`config.mk`:
```
export PLATFORM = asap7
export DESIGN_NAME = mem_port_arbiter_flat
export DESIGN_NICKNAME = d
export VERILOG_FILES = /design/src/rtl/mem_port_arbiter_pkg.sv /design/src/rtl/mem_port_arbiter_if.sv /design/src/rtl/mem_port_arbiter_rr_arb2.sv /design/src/rtl/mem_port_arbiter.sv /design/src/flat_wrapper.sv
export SDC_FILE = /design/constraint.sdc
export NUM_CORES = 1
export LEC_CHECK = 0
export BUFFER_PORTS_ARGS = -buffer_cell BUFx2_ASAP7_75t_R
export CAP_MARGIN = 10
export CORE_MARGIN = 2
export CORE_UTILIZATION = 30
export CORNER = TC
export CTS_CLUSTER_DIAMETER = 30
export CTS_CLUSTER_SIZE = 24
export DETAILED_ROUTE_END_ITERATION = 10
export SLEW_MARGIN = 20
export SYNTH_ARGS = -nofsm -noshare
export SYNTH_HDL_FRONTEND = slang
export SYNTH_SLANG_ARGS = --single-unit
```
`constraint.sdc`:
```
# times in ps, capacitances in fF
create_clock -name clk -period 270 [get_ports clk]
set_input_delay 27 -clock clk [delete_from_list [all_inputs] [get_ports clk]]
set_output_delay 27 -clock clk [all_outputs]
set_load 2 [all_outputs]
```
`src/rtl/mem_port_arbiter_pkg.sv`:
```
// Purpose: shared types and constants for the unified-memory port arbiter.
// Latency: n/a (declarations only).
// Backpressure: n/a.
package mem_arb_pkg;

   // Arbiter FSM states
   typedef enum logic [1:0] {
      S_IDLE   = 2'd0,
      S_ACCESS = 2'd1,
      S_WAIT   = 2'd2,
      S_RESP   = 2'd3
   } arb_state_t;

   // Requester identities, also used as the owner output encoding
   localparam logic OWNER_CPU = 1'b0;
   localparam logic OWNER_DBG = 1'b1;

   // Tie-break policy when both requesters are active
   localparam logic PRIO_RR    = 1'b0;
   localparam logic PRIO_FIXED = 1'b1;

   // Latency counter width; MEM_LAT is limited to 1..7
   localparam int LAT_W = 3;

endpackage

```
`src/rtl/mem_port_arbiter_if.sv`:
```
// Purpose: bundles both requester ports and the memory-macro port of the arbiter.
// Latency: n/a (wires only).
// Backpressure: req is held stable by the requester until gnt; no stall on the memory side.
// Modports: master = arbiter side (drives gnt/rvalid/rdata and mem_*),
//           slave  = environment side (requesters plus memory macro).
interface mem_port_arbiter_if #(
   parameter int ADDR_W = 32,
   parameter int DATA_W = 32
) ();

   // cpu requester
   logic              cpu_req;
   logic              cpu_we;
   logic [ADDR_W-1:0] cpu_addr;
   logic [DATA_W-1:0] cpu_wdata;
   logic              cpu_gnt;
   logic              cpu_rvalid;
   logic [DATA_W-1:0] cpu_rdata;

   // debug / program-loader requester
   logic              dbg_req;
   logic              dbg_we;
   logic [ADDR_W-1:0] dbg_addr;
   logic [DATA_W-1:0] dbg_wdata;
   logic              dbg_gnt;
   logic              dbg_rvalid;
   logic [DATA_W-1:0] dbg_rdata;

   // memory macro
   logic              mem_en;
   logic              mem_we;
   logic [ADDR_W-1:0] mem_addr;
   logic [DATA_W-1:0] mem_wdata;
   logic [DATA_W-1:0] mem_rdata;

   modport master (
      input  cpu_req, cpu_we, cpu_addr, cpu_wdata,
      output cpu_gnt, cpu_rvalid, cpu_rdata,
      input  dbg_req, dbg_we, dbg_addr, dbg_wdata,
      output dbg_gnt, dbg_rvalid, dbg_rdata,
      output mem_en, mem_we, mem_addr, mem_wdata,
      input  mem_rdata
   );

   modport slave (
      output cpu_req, cpu_we, cpu_addr, cpu_wdata,
      input  cpu_gnt, cpu_rvalid, cpu_rdata,
      output dbg_req, dbg_we, dbg_addr, dbg_wdata,
      input  dbg_gnt, dbg_rvalid, dbg_rdata,
      input  mem_en, mem_we, mem_addr, mem_wdata,
      output mem_rdata
   );

endinterface

```
`src/rtl/mem_port_arbiter_rr_arb2.sv`:
```
// Purpose: combinational two-way picker (bit 0 = cpu, bit 1 = dbg).
// Latency: 0 cycles, purely combinational.
// Backpressure: none; the caller decides when the pick is used.
// Ports: req[1:0] requests, last = previous winner, mode = PRIO_RR/PRIO_FIXED,
//        grant_idx = winner (OWNER_CPU/OWNER_DBG), any = at least one request.
module rr_arb2
   import mem_arb_pkg::*;
(
   input  logic [1:0] req,
   input  logic       last,
   input  logic       mode,
   output logic       grant_idx,
   output logic       any
);

   always_comb begin
      any       = |req;
      grant_idx = OWNER_CPU;
      if (req == 2'b11) begin
         // Contention: fixed mode favours cpu, round-robin favours whoever did not win last
         grant_idx = (mode == PRIO_FIXED) ? OWNER_CPU : ~last;
      end else if (req[1]) begin
         grant_idx = OWNER_DBG;
      end
   end

endmodule

```
`src/rtl/mem_port_arbiter.sv`:
```
// Purpose: shares one single-port memory between the cpu and the debug/loader port.
// Latency: gnt + mem_en 1 cycle after the arbitration edge; rvalid A+1 (write), A+MEM_LAT+1 (read).
// Backpressure: one access in flight; a requester holds req until its gnt pulse.
// Ports: clk, reset (sync, active-low), bus (master modport: cpu_*, dbg_*, mem_*),
//        busy (state != IDLE), owner (0 = cpu, 1 = dbg).
module mem_port_arbiter
   import mem_arb_pkg::*;
#(
   parameter int ADDR_W    = 32,
   parameter int DATA_W    = 32,
   parameter int MEM_LAT   = 1,
   parameter int PRIO_MODE = 0
) (
   input  logic               clk,
   input  logic               reset,
   mem_port_arbiter_if.master bus,
   output logic               busy,
   output logic               owner
);

   if (MEM_LAT < 1 || MEM_LAT > 7) begin : g_bad_lat
      $error("mem_port_arbiter: MEM_LAT must be in 1..7");
   end

   localparam logic             MODE     = (PRIO_MODE == 1) ? PRIO_FIXED : PRIO_RR;
   localparam logic [LAT_W-1:0] LAT_INIT = LAT_W'(MEM_LAT - 1);

   arb_state_t        state;
   logic              last_owner;
   logic [LAT_W-1:0]  lat_cnt;
   logic [DATA_W-1:0] rdata_q;

   logic              win;
   logic              win_any;
   logic              sel_we;
   logic [ADDR_W-1:0] sel_addr;
   logic [DATA_W-1:0] sel_wdata;

   rr_arb2 u_pick (
      .req       ({bus.dbg_req, bus.cpu_req}),
      .last      (last_owner),
      .mode      (MODE),
      .grant_idx (win),
      .any       (win_any)
   );

   // Winner's request fields, captured at the arbitration edge
   always_comb begin
      sel_we    = bus.cpu_we;
      sel_addr  = bus.cpu_addr;
      sel_wdata = bus.cpu_wdata;
      if (win == OWNER_DBG) begin
         sel_we    = bus.dbg_we;
         sel_addr  = bus.dbg_addr;
         sel_wdata = bus.dbg_wdata;
      end
   end

   always_ff @(posedge clk) begin
      if (!reset) begin
         state          <= S_IDLE;
         owner          <= OWNER_CPU;
         last_owner     <= OWNER_DBG;
         lat_cnt        <= '0;
         rdata_q        <= '0;
         bus.mem_en     <= 1'b0;
         bus.mem_we     <= 1'b0;
         bus.mem_addr   <= '0;
         bus.mem_wdata  <= '0;
         bus.cpu_gnt    <= 1'b0;
         bus.dbg_gnt    <= 1'b0;
         bus.cpu_rvalid <= 1'b0;
         bus.dbg_rvalid <= 1'b0;
      end else begin
         // Strobes are single-cycle pulses by default
         bus.mem_en     <= 1'b0;
         bus.mem_we     <= 1'b0;
         bus.cpu_gnt    <= 1'b0;
         bus.dbg_gnt    <= 1'b0;
         bus.cpu_rvalid <= 1'b0;
         bus.dbg_rvalid <= 1'b0;

         unique case (state)
            S_IDLE, S_RESP: begin
               if (win_any) begin
                  owner         <= win;
                  last_owner    <= win;
                  bus.mem_en    <= 1'b1;
                  bus.mem_we    <= sel_we;
                  bus.mem_addr  <= sel_addr;
                  bus.mem_wdata <= sel_wdata;
                  bus.cpu_gnt   <= (win == OWNER_CPU);
                  bus.dbg_gnt   <= (win == OWNER_DBG);
                  state         <= S_ACCESS;
               end else begin
                  state <= S_IDLE;
               end
            end

            S_ACCESS: begin
               // mem_we still holds the captured direction during ACCESS
               if (bus.mem_we) begin
                  bus.cpu_rvalid <= (owner == OWNER_CPU);
                  bus.dbg_rvalid <= (owner == OWNER_DBG);
                  state          <= S_RESP;
               end else begin
                  // MEM_LAT==1 spends a single WAIT cycle at count 0, the cycle
                  // in which the macro presents its data.
                  lat_cnt <= LAT_INIT;
                  state   <= S_WAIT;
               end
            end

            S_WAIT: begin
               if (lat_cnt == '0) begin
                  rdata_q        <= bus.mem_rdata;
                  bus.cpu_rvalid <= (owner == OWNER_CPU);
                  bus.dbg_rvalid <= (owner == OWNER_DBG);
                  state          <= S_RESP;
               end else begin
                  lat_cnt <= lat_cnt - LAT_W'(1);
               end
            end

            default: state <= S_IDLE;
         endcase
      end
   end

   // Shared read-data register; only meaningful alongside the owner's rvalid
   assign bus.cpu_rdata = rdata_q;
   assign bus.dbg_rdata = rdata_q;
   assign busy          = (state != S_IDLE);

endmodule
```
`src/flat_wrapper.sv`:
```
// flat-port wrapper written by rule: the top's interface ports become plain ports
module mem_port_arbiter_flat import mem_arb_pkg::*;
#(
   parameter int ADDR_W    = 32,
   parameter int DATA_W    = 32,
   parameter int MEM_LAT   = 1,
   parameter int PRIO_MODE = 0
)
  (clk, reset, busy, owner, bus_cpu_req, bus_cpu_we, bus_cpu_addr, bus_cpu_wdata, bus_cpu_gnt, bus_cpu_rvalid, bus_cpu_rdata, bus_dbg_req, bus_dbg_we, bus_dbg_addr, bus_dbg_wdata, bus_dbg_gnt, bus_dbg_rvalid, bus_dbg_rdata, bus_mem_en, bus_mem_we, bus_mem_addr, bus_mem_wdata, bus_mem_rdata);
  mem_port_arbiter_if #(.ADDR_W(ADDR_W), .DATA_W(DATA_W)) bus_i ();
  input  logic clk;
  input  logic reset;
  output logic busy;
  output logic owner;
  input wire logic [$bits(bus_i.cpu_req)-1:0] bus_cpu_req;
  input wire logic [$bits(bus_i.cpu_we)-1:0] bus_cpu_we;
  input wire logic [$bits(bus_i.cpu_addr)-1:0] bus_cpu_addr;
  input wire logic [$bits(bus_i.cpu_wdata)-1:0] bus_cpu_wdata;
  output wire logic [$bits(bus_i.cpu_gnt)-1:0] bus_cpu_gnt;
  output wire logic [$bits(bus_i.cpu_rvalid)-1:0] bus_cpu_rvalid;
  output wire logic [$bits(bus_i.cpu_rdata)-1:0] bus_cpu_rdata;
  input wire logic [$bits(bus_i.dbg_req)-1:0] bus_dbg_req;
  input wire logic [$bits(bus_i.dbg_we)-1:0] bus_dbg_we;
  input wire logic [$bits(bus_i.dbg_addr)-1:0] bus_dbg_addr;
  input wire logic [$bits(bus_i.dbg_wdata)-1:0] bus_dbg_wdata;
  output wire logic [$bits(bus_i.dbg_gnt)-1:0] bus_dbg_gnt;
  output wire logic [$bits(bus_i.dbg_rvalid)-1:0] bus_dbg_rvalid;
  output wire logic [$bits(bus_i.dbg_rdata)-1:0] bus_dbg_rdata;
  output wire logic [$bits(bus_i.mem_en)-1:0] bus_mem_en;
  output wire logic [$bits(bus_i.mem_we)-1:0] bus_mem_we;
  output wire logic [$bits(bus_i.mem_addr)-1:0] bus_mem_addr;
  output wire logic [$bits(bus_i.mem_wdata)-1:0] bus_mem_wdata;
  input wire logic [$bits(bus_i.mem_rdata)-1:0] bus_mem_rdata;
  assign bus_i.cpu_req = bus_cpu_req;
  assign bus_i.cpu_we = bus_cpu_we;
  assign bus_i.cpu_addr = bus_cpu_addr;
  assign bus_i.cpu_wdata = bus_cpu_wdata;
  assign bus_cpu_gnt = bus_i.cpu_gnt;
  assign bus_cpu_rvalid = bus_i.cpu_rvalid;
  assign bus_cpu_rdata = bus_i.cpu_rdata;
  assign bus_i.dbg_req = bus_dbg_req;
  assign bus_i.dbg_we = bus_dbg_we;
  assign bus_i.dbg_addr = bus_dbg_addr;
  assign bus_i.dbg_wdata = bus_dbg_wdata;
  assign bus_dbg_gnt = bus_i.dbg_gnt;
  assign bus_dbg_rvalid = bus_i.dbg_rvalid;
  assign bus_dbg_rdata = bus_i.dbg_rdata;
  assign bus_mem_en = bus_i.mem_en;
  assign bus_mem_we = bus_i.mem_we;
  assign bus_mem_addr = bus_i.mem_addr;
  assign bus_mem_wdata = bus_i.mem_wdata;
  assign bus_i.mem_rdata = bus_mem_rdata;
  mem_port_arbiter #(.ADDR_W(ADDR_W), .DATA_W(DATA_W), .MEM_LAT(MEM_LAT), .PRIO_MODE(PRIO_MODE)) u_core (.clk(clk), .reset(reset), .bus(bus_i), .busy(busy), .owner(owner));
endmodule
```
Word level (Yosys, flattened, before mapping):

Cells that the tools add are included.
Widths: inputs -> output; s select.

* register bits after elaboration: 109
* input port bits: 166
* output and inout port bits: 136
* logic and storage cells: 54

* reductions and logical operators: 11
* bitwise operators: 3
* mux-type cells: 19
* add/sub/neg operators: 1
* equal/unequal tests: 7

Operators with widths (count)
* $mux 32: 2
* $mux 1: 10
* $eq 2x2->1 const B: 3
* $mux 3: 2
* $pmux 2 s3: 1
* $pmux 3 s2: 1
* $reduce_and 2->1: 3
* $reduce_and 3->1: 2
* $ne 2x2->1 const B: 2
* $pmux 1 s2: 2
* $reduce_bool 2->1: 2
* $reduce_or 2->1: 2
* $logic_not 3->1: 1
* $not 1->1: 3
* $sub 3x1->3 const B: 1
* $eq 2x1->1 const B: 1
* $logic_not 2->1: 1
* $mux 2: 1
* $ne 2x1->1 const B: 1

Depth between registers and ports, before layout:

Gate-level depths: netlist (run 1).

* word-level depth: 3
* depth in mapped cells: 6
* depth with buffers taken out: 4

Modules after synthesis:

Synthesis (run 1) repeated with hierarchy kept, for this count alone.

* cell total of the unflattened synthesis: 651
* area, all modules: 76.093 um^2

By module, submodules not included
* mem_port_arbiter: instances 1, seq. area each 31.784 um^2, area an instance 75.743 um^2, cells an instance 648
* rr_arb2: instances 1, seq. area each 0.000 um^2, area an instance 0.350 um^2, cells an instance 3

Worst setup path after synthesis (run 1):

No wires, ideal clock.

* path kind: register to register
* from: register u_core.state[0]
* to: register u_core.bus.mem_wdata[10] (netlist name)
* path buffers: 2
* stages on the path, launching flop included: 7
* setup slack: 27.5 ps
* library setup time: 17.4 ps
* data required time: 252.6 ps
* arrival: 225.0 ps
* clock period less this slack: 242.5 ps
* cells stage by stage: DFFHQNx1 XNOR2x1 OA21x2 BUFx6f BUFx6f OA21x2 OA21x2

* word-level cells in the longest chain between the ends: 3
* elaborated cells on any way between the ends: 4
* those cells by class: 1 x eq/ne; 3 x reduce/logical

RTL lines
* start, declared: line mem_port_arbiter.sv:28 `arb_state_t state;`
* start signal, assigned: line mem_port_arbiter.sv:61 `state <= S_IDLE;`
* start signal, assigned: line mem_port_arbiter.sv:94 `state <= S_ACCESS;`
* start signal, assigned: line mem_port_arbiter.sv:96 `state <= S_IDLE;`
* $eq 2x2->1 / $logic_not 2->1 (equally long branches): line mem_port_arbiter.sv:83 `unique case (state)`
* $reduce_or 2->1 (*): line mem_port_arbiter.sv:83
* $reduce_and 2->1 (no source line) (*)

Mark *: on every way between the ends. The rest lies on a longest branch, timed or not.
A chain may end at the register's enable or synchronous reset.

Worst setup path after layout (run 1):

* from: register u_core.state[1]
* to: register u_core.bus.mem_wdata[20] (netlist name)

* word-level cells in the longest chain between the ends: 3
* elaborated cells on any way between the ends: 4
* those cells by class: 1 x eq/ne; 3 x reduce/logical

RTL lines (line)
* $eq 2x2->1 / $logic_not 2->1 (equally long branches): mem_port_arbiter.sv:83
* $reduce_or 2->1 (*): mem_port_arbiter.sv:83
* $reduce_and 2->1 (no source line) (*)

Marks and branches as above.

==> impl_metrics.tcl, run 1 <==
set metrics [dict create \
    synthDistinctLibCells 21 \
    totalWireLength_microns 2520 \
    wl_m2_microns 965 \
    final_util_pct 44.1 \
    clkSinkCount 109 \
    wl_m4_microns 418 \
    postSynthCellCount 653 \
    path_class "reg2reg" \
    clock_skew_ps 4.37 \
    syn_area_per_cell_sq_um 0.118 \
    drv_cap 0 \
    diodes 0 \
    fin_crit_ps 258 \
    p_leak_nw 106 \
    holdCritPathClass "in2reg" \
    async_flop_share_pct 0 \
    route.m3.wl_microns 977 \
    core.rowCount 58 \
    cts-root-buf "BUFx4" \
    tns_ps 0 \
    synth_seq_area_share_pct 41.2 \
    ios 302 \
    drv_slew 0 \
    placed_area_sq_um 98.8 \
    wire_per_inst_microns 2.19 \
    die_area_sq_um 401 \
    whs_endpoint "u_core.bus.cpu_rdata[30]" \
    switching_share_pct 34.9 \
    rsz0062_at_grt "no" \
    crit_path_max_fanout 22 \
    drc 0 \
    power_density_mw_per_mm2 25700 \
    cts_buffers 9 \
    grt_first_pass_wirelength_microns 3700 \
    setup-violations-final 0 \
    drive_gt1_share_pct 70.5 \
    cts.clk_slew.worst_paths_ps 35 \
    htree_num_levels 3 \
    period_share_pct 95.7 \
    worstSetupEndpointType "flop" \
    grt_usage_pct 7.22 \
    postCtsSetupBuffers 0 \
    vdd_drop_max_v 0.00753 \
    synth-seq-cells 109 \
    grt_max_degree 52 \
    cts_max_path_buffers 2 \
    post-dp-hpwl_microns 1920 \
    internal-power_mw 1.84 \
    io_buffers 301 \
    vias_per_cell 6.02 \
    seqPwrFrac_pct 31.9 \
    syn_to_final_growth_pct 42.7 \
    clock_latency_ps 67 \
    place_congestion 0.555 \
    power_frac_clock_pct 10.1 \
    hold_viol_final 0 \
    syn-num-nets 819 \
    switching_power_mw 0.987 \
    die_x_microns 20.0 \
    start_kind "flop" \
    synthFlopType "DFFHQNx1" \
    hold_depth 3 \
    worstMarginPinSlew_ps 92.0 \
    status "finished clean" \
    via_count 6947 \
    r2r_start "u_core.state[1]" \
    worstHoldStart "bus_mem_rdata[30]" \
    final_area_sq_um 110 \
    required_ps 326 \
    drt_iter0_drc 93 \
    relSlewSlack_pct 71.2 \
    r2r_slack_ps 12 \
    combPwrFrac_pct 58.0 \
    reg2reg_depth 6 \
    synthesis.area_sq_um 77.1 \
    grt_remaining_overflow 0 \
    coreArea_sq_um 249 \
    ys_warn_count 1 \
    r2r_end "u_core.bus.mem_wdata[20]" \
    postRouteAntennaNets 0 \
    start_util_pct 30.9 \
    max_freq_mhz 3870 \
    first_global_vias 6495 \
    first_pass_iters 4 \
    die_h_microns 20.0 \
    nNetsFinal 1200 \
    crit_arrival_ps 315 \
    tritoncts "built" \
]
==> flip-flops by register name (all words and copies together) (netlist names) <==
| signal | count |
|---|---|
| u_core.lat_cnt | 3 |
| u_core.bus.cpu_gnt | 1 |
| u_core.bus.mem_we | 1 |
| u_core.bus.dbg_gnt | 1 |
| u_core.state | 2 |
| u_core.bus.dbg_rvalid | 1 |
| u_core.owner | 1 |
| u_core.bus.mem_en | 1 |
| u_core.bus.cpu_rdata | 32 |
| u_core.bus.mem_addr | 32 |
| u_core.bus.cpu_rvalid | 1 |
| u_core.bus.mem_wdata | 32 |
| u_core.last_owner | 1 |
==> layout make-up <==
type | instances | area (sq um)
inverters | 109 | 4.77
fillers | 1349 | 139
multi-input cells | 357 | 34.7
repair buffers | 448 | 33.6
flip-flops and latches | 109 | 31.8
clock buffers | 13 | 1.75
clock inverters | 2 | 0.146
well taps | 116 | 3.38
==> cell usage in the layout (no fill, tap or decap) <==
cell type	netlist	final
BUFx6f	2	7
AO32x1	1	1
OR2x2	34	34
BUFx4f	0	1
AO21x1	65	65
AOI21x1	2	2
OAI21x1	2	2
BUFx10	0	3
BUFx3	6	9
DFFHQNx1	109	109
NAND2x1	1	1
AOI211x1	1	1
AND2x2	69	69
OA211x2	35	35
INVx1	109	109
NAND3x1	2	2
AND3x1	6	6
BUFx4	0	9
BUFx24	0	1
NOR2x1	2	2
XNOR2x1	1	1
INVx3	0	2
BUFx2	70	431
OR3x1	3	3
OA21x2	131	131
AND4x1	2	2
==> cell usage after synthesis (3+ instances only) <==
master / n / area share, %
AND2x2: 69 / 7.8
AND3x1: 6 / 0.68
AO21x1: 65 / 7.4
INVx1: 109 / 6.2
DFFHQNx1: 109 / 41
BUFx2: 70 / 6.6
OA21x2: 131 / 17
OA211x2: 35 / 5.3
OR2x2: 34 / 3.9
BUFx3: 6 / 0.68
OR3x1: 3 / 0.34
==> power groups by stage <==
stage,combinational (mW),clock (mW),sequential (mW)
final,1.64,0.285,0.901
after global routing,1.73,0.304,0.909
after CTS,1.66,0.292,0.902
after detailed placement,1.50,0,0.927
after global placement,1.50,0,0.927
after floorplan,1.13,0,0.927
==> through the flow <==
stage                     power, mW  cells  hold WS, ps  setup slack (ps)
after floorplan                2.06    653         50.5              27.5
after global placement         2.43   1010         54.0              31.2
after detailed placement       2.43   1010         55.4              29.8
after CTS                      2.85   1154         5.06              11.1
after global routing           2.94   1154         1.79              2.62
final                          2.83   1154         7.12              11.7
==> critical path: stages, from the launching register on <==
cell and delay (ps):
DFFHQNx1 67, XNOR2x1 33, OA21x2 33, BUFx3 39, OA21x2 32, OA21x2 21
BUFx2 17
==> layer usage <==
metal  global-route usage [%]  part of all wire (%)  vias up
M7                          0                     0        -
M6                          0                     0        0
M5                       3.14                   6.3        0
M4                       6.03                    17      133
M3                       11.9                    39      470
M2                       14.9                    38     3520
M1                          -                     -     2824
==> worst max path at each step <==
stage | slack (ps) | start | depth (start not counted) | endpoint
CTS | 11 | u_core.state[1] | 6 | u_core.bus.mem_wdata[21]
finish | 12 | u_core.state[1] | 6 | u_core.bus.mem_wdata[20]
floorplan | 28 | u_core.state[0] | 6 | u_core.bus.mem_wdata[10]
detailed placement | 30 | u_core.state[1] | 5 | u_core.bus.mem_wdata[12]
global placement | 31 | u_core.state[1] | 5 | u_core.bus.mem_wdata[25]
global route | 3 | u_core.state[1] | 6 | u_core.bus.mem_wdata[18]
==> what timing repair did <==
action | in CTS | in global routing
hold buffers | 129 | 0
endpoints found under the hold margin | 65 | 0
resized for setup | 0 | 0
==> logic make-up (layout without fill, tap and decap cells) <==
family | Yosys count | count (layout) | synth area share, %
buf+inv | 187 | 572 | 13.9
xor+xnor | 1 | 1 | 0.227
compound gates | 237 | 237 | 31.0
simple gates | 119 | 119 | 13.7
flops | 109 | 109 | 41.2
Note: power is estimated with default switching activity, not from simulation.
==> inputs of run 2 (changes only) <==
==> constraint.sdc (replaced) <==
# times in ps, capacitances in fF
create_clock -name clk -period 230 [get_ports clk]
set_input_delay 23 -clock clk [delete_from_list [all_inputs] [get_ports clk]]
set_output_delay 23 -clock clk [all_outputs]
set_load 2 [all_outputs]
==> run 2 against run 1 <==
The run now ends with negative setup slack unresolved. Power grew 18%. Critical path depth shrank 1. Register-to-register slack lost 15 ps. Sequential power grew 18%. Combinational power grew 19%. Via count grew 5.6%. Final area grew 4.4%. Setup slack lost 15 ps. Wire length grew 4.5%. First-iteration DRC count grew to 2.5 times the previous value.
==> impl_metrics.tcl, run 2 (synthesized netlist as in run 1, its figures left out) <==
set metrics [dict create \
    power_density_mw_per_mm2 29000 \
    vias_per_cell 6.08 \
    tritoncts "built" \
    wire_per_inst_microns 2.18 \
    crit_arrival_ps 290 \
    vdd_drop_max_v 0.00864 \
    multi_input_area_sq_um 34.7 \
    switching_share_pct 35.9 \
    fill_cells 1245 \
    cts-root-buf "BUFx4" \
    die_h_microns 20.0 \
    max_freq_mhz 4290 \
    clkSinkCount 109 \
    tns_ps -61.3 \
    drv_slew 0 \
    via_count 7339 \
    first_pass_iters 3 \
    clock_latency_ps 68 \
    htree_num_levels 3 \
    drive_gt1_share_pct 72.2 \
    setup-violations-final 46 \
    slowest_delay_ps 65 \
    diodes 0 \
    ios 302 \
    worstSetupEndpointType "flop" \
    grt_remaining_overflow 0 \
    crit_path_max_fanout 13 \
    slowest_stage "DFFHQNx2" \
    hold_viol_final 0 \
    start_util_pct 30.9 \
    io_buffers 301 \
    violations "negative setup slack" \
    clock_skew_ps 4.51 \
    power_frac_clock_pct 9.5 \
    crit_chain "XNOR2x1, OA21x2, BUFx6f, OA21x2, OA21x2" \
    cts_max_path_buffers 2 \
    post-dp-hpwl_microns 1960 \
    place_congestion 0.566 \
    ff_latch_area_sq_um 31.8 \
    holdCritPathClass "in2reg" \
    grt_max_degree 42 \
    relSlewSlack_pct 75.0 \
    cts.clk_slew.worst_paths_ps 38 \
    postRouteAntennaNets 0 \
    period_share_pct 101 \
    status "finished with violations" \
    syn_to_final_growth_pct 48.9 \
    worst-path-buf-inv 1 \
    switching_power_mw 1.19 \
    coreArea_sq_um 249 \
    p_leak_nw 110 \
    start_kind "flop" \
    fin_crit_ps 233 \
    die_x_microns 20.0 \
    grt_first_pass_wirelength_microns 3790 \
    worstMarginPinSlew_ps 80.0 \
    internal-power_mw 2.13 \
    rsz0062_at_grt "yes" \
    drc 0 \
    layout_commonest_cell "BUFx2" \
    drt_iter0_drc 233 \
    whs_ps 3.56 \
    cts_buffers 9 \
    first_global_vias 6554 \
    cp_top_family "compound AO/OA/AOI/OAI gates" \
    nNetsFinal 1252 \
    grt_usage_pct 7.36 \
    die_area_sq_um 401 \
    timing.final.ws_setup_ps -2.93 \
    combPwrFrac_pct 58.7 \
    cp_common_cell "OA21x2" \
    path_class "reg2reg" \
    required_ps 287 \
    totalWireLength_microns 2640 \
    core.rowCount 58 \
    final_cell_mix "BUFx2, OA21x2, INVx1, DFFHQNx1, AND2x2" \
    seqPwrFrac_pct 31.8 \
    drv_cap 0 \
]
[run 2: changes by cell type in the layout (fill, tap and decap cells not counted), sizes merged]
cell	delta
BUF	+51
INV	+1
CKINVDC	+1
[run 2: worst paths after layout]
path / startpoint / to / slack, ps / cells after the start
worst min register to register: u_core.owner / u_core.bus.cpu_rvalid / 53 / 1
worst max-delay path: u_core.state[0] / u_core.bus.mem_addr[3] / -3 / 5
worst min-delay path: bus_dbg_wdata[17] / u_core.bus.mem_wdata[17] / 4 / 4
worst max register to register: u_core.state[0] / u_core.bus.mem_addr[3] / -3 / 5
[run 2: worst register-to-register path, stage by stage (launching register included)]
cell      delay [ps]
DFFHQNx2          65
XNOR2x1           29
OA21x2            47
BUFx6f            33
OA21x2            28
OA21x2            21
[run 2: final cells by class]
class,instances,share of cell area (%)
sequential,109,27.7
timing repair buffer,500,33.3
clock inverter,4,0.597
inverter,109,4.16
multi-input combinational,357,30.2
tap,116,2.94
clock buffer,12,1.10
[run 2: stage by stage]
stage / instances / setup slack [ps] / area (sq um) / total power [mW] / utilization (%)
global placement: 1024 / 0.373 / 100 / 2.93 / 40.2
CTS: 1170 / -2.92 / 112 / 3.27 / 44.8
global route: 1207 / -12.4 / 115 / 3.46 / 46.0
finish: 1207 / -2.93 / 115 / 3.33 / 46.0
floorplan: 653 / -10.0 / 77.4 / 2.44 / -
detailed placement: 1024 / -0.0902 / 100 / 2.93 / 40.2
[run 2: power groups by stage]
stage	Clock [mW]	Sequential, mW	Combinational (mW)
detailed placement	0	1.09	1.84
floorplan	0	1.09	1.35
CTS	0.320	1.06	1.89
global placement	0	1.09	1.84
global route	0.336	1.07	2.06
finish	0.316	1.06	1.95
[run 2: layer usage]
layer	up-vias	global-route usage (%)	wire, microns
M7	-	0	0
M3	566	11.9	1020
M6	0	0	0
M4	140	5.20	412
M2	3704	16.5	1020
M1	2929	-	-
M5	0	3.11	178
[run 2: timing repair]
item                       in CTS  in global routing
setup endpoints to repair      35                 96
resized for setup               1                 12
setup buffers                   0                  2
hold buffers                  130                 31
pin swaps                       4                  5
cloned                          0                  4
hold endpoints to repair       67                 29
==> inputs of run 3 (changes only) <==
--- a/config.mk
+++ b/config.mk
@@ -10,9 +10,9 @@
 export CORE_MARGIN = 2
 export CORE_UTILIZATION = 30
 export CORNER = TC
-export CTS_CLUSTER_DIAMETER = 30
 export CTS_CLUSTER_SIZE = 24
 export DETAILED_ROUTE_END_ITERATION = 10
+export PLACE_DENSITY = 0.7
 export SLEW_MARGIN = 20
 export SYNTH_ARGS = -nofsm -noshare
 export SYNTH_HDL_FRONTEND = slang
==> run 3 against run 2 <==
The flow still finishes with violations (negative setup slack). Final area down 2.6%. Critical path depth up 1. Clock-buffer cell count grew 2. Power down 0.82%. Core utilization decreased by 1.2 points. Die area did not move. Clock skew rose by 1.1 ps. Via count fell by 2.1%. Sequential share of layout area rose by 0.75 points. Maximum frequency is 2.3% lower. Wire length decreased by 2.3%. Critical path type unchanged.
==> impl_metrics.tcl, run 3 (synthesized netlist as in run 1, its figures left out) <==
set metrics [dict create \
    status "finished with violations" \
    violations "negative setup slack" \
    drc 0 \
    drive_gt1_share_pct 71.3 \
    first_pass_iters 4 \
    first_global_vias 6601 \
    hold_depth 4 \
    start_kind "flop" \
    wl_m4_microns 428 \
    grt_max_degree 76 \
    totalWireLength_microns 2570 \
    r2r_end "u_core.bus.cpu_rdata[21]" \
    via_count 7182 \
    max_freq_mhz 4200 \
    htree_num_levels 3 \
    slowest_delay_ps 65 \
    required_ps 293 \
    clkSinkCount 109 \
    rsz0062_at_grt "yes" \
    io_buffers 301 \
    die_x_microns 20.0 \
    whs_endpoint "u_core.bus.mem_we" \
    timing.final.ws_setup_ps -8.35 \
    worstMarginPinSlew_ps 125 \
    postRouteAntennaNets 0 \
    tritoncts "built" \
    drv_cap 0 \
    start_util_pct 30.9 \
    cts-root-buf "BUFx4" \
    vias_per_cell 6.14 \
    die_area_sq_um 401 \
    worstHoldStart "bus_dbg_we" \
    reg2reg_depth 6 \
    grt_remaining_overflow 0 \
    layout_commonest_cell "BUFx2" \
    wl_m2_microns 958 \
    wire_per_inst_microns 2.20 \
    cts_max_path_buffers 2 \
    drv_slew 0 \
    clock_skew_ps 5.61 \
    power_density_mw_per_mm2 29500 \
    r2r_start "u_core.state[0]" \
    ios 302 \
    whs_ps 4.84 \
    die_h_microns 20.0 \
    diodes 0 \
    period_share_pct 104 \
    worstSetupEndpointType "flop" \
    cts.clk_slew.worst_paths_ps 32 \
    grt_usage_pct 7.31 \
    setup-violations-final 49 \
    nNetsFinal 1215 \
    final_cell_mix "BUFx2, OA21x2, INVx1, DFFHQNx1, AND2x2" \
    grt_first_pass_wirelength_microns 3770 \
    path_class "reg2reg" \
    core.rowCount 58 \
    holdCritPathClass "in2reg" \
    hold_viol_final 0 \
    clock_latency_ps 68 \
    drt_iter0_drc 183 \
    slowest_stage "DFFHQNx2" \
    coreArea_sq_um 249 \
    relSlewSlack_pct 60.9 \
    crit_path_max_fanout 24 \
    fin_crit_ps 238 \
    cts_buffers 9 \
    fill_cells 1229 \
    p_leak_nw 107 \
    finalNonFillerCells 1170 \
    place_congestion 0.560 \
    post-dp-hpwl_microns 1870 \
    route.m3.wl_microns 1020 \
    dp.cells 1018 \
    vdd_drop_max_v 0.00965 \
    crit_arrival_ps 301 \
    crit_chain "BUFx3, INVx1, OR3x1, BUFx6f, OR2x2, OA211x2" \
    r2r_slack_ps -8 \
    syn_to_final_growth_pct 45.0 \
]
==> run 3: cell types whose count changed in the layout (fill, tap and decap cells not counted), sizes merged <==
cell and change:
BUF -35, CKINVDC -1, INV -1
==> run 3: cell type report <==
cell class,count,area [sq um],share of cell area (%)
clock inverter,2,0.175,0.156
clock buffer,14,1.59,1.42
tap,116,3.38,3.02
sequential,109,31.8,28.4
inverter,109,4.78,4.28
multi-input combinational,357,34.7,31.0
timing repair buffer,463,35.4,31.6
==> run 3: through the flow <==
stage               util, %  TNS [ps]  worst slack [ps]  cell area (sq um)  power [mW]
global placement       39.9         0              1.66               99.5        2.90
CTS                    44.4     -19.0             -2.26                111        3.24
finish                 44.8      -142             -8.35                112        3.30
global route           44.8      -639             -11.0                112        3.43
detailed placement     39.9         0             0.355               99.5        2.90
floorplan                 -      -355             -10.0               77.4        2.44
==> run 3: power breakdown <==
group	internal (mW)	switching (mW)	total, mW
sequential	0.990	0.0689	1.06
combinational	1.02	0.906	1.92
clock	0.128	0.189	0.317
total	2.14	1.16	3.30
==> run 3: what timing repair did <==
item / 4_1_cts / 5_1_grt
hold buffers: 129 / 2
resized for setup: 0 / 18
setup endpoints to repair: 18 / 96
setup buffers: 0 / 2
endpoints found under the hold margin: 65 / 2
pin swaps: 6 / 0
gates cloned: 0 / 3
==> run 3: metal layers <==
layer	vias to the layer above	part of all wire [%]	GRT usage [%]
M4	155	17	5.44
M5	2	6.5	3.24
M2	3581	37	15.8
M6	0	0	0
M7	-	0	0
M1	2855	-	-
M3	589	40	12.0
==> run 3: critical path, delay by kind of cell, from the launching register on <==
| kind | cells | cell delay, ps |
|---|---|---|
| AO/OA/AOI/OAI | 1 | 34 |
| flip-flops | 1 | 65 |
| buffers and inverters | 3 | 66 |
| AND/OR/NAND/NOR | 2 | 62 |
==> run 3: how the worst max path moves through the flow <==
stage / start / to / cells after the start
after global placement: u_core.state[0] / u_core.bus.mem_addr[28] / 6
after detailed placement: u_core.state[1] / u_core.bus.cpu_rdata[17] / 6
after global routing: u_core.state[0] / u_core.bus.mem_addr[2] / 7
final: u_core.state[0] / u_core.bus.cpu_rdata[21] / 6
after floorplan: u_core.state[1] / u_core.bus.mem_wdata[10] / 6
after CTS: u_core.state[1] / u_core.bus.mem_addr[28] / 6
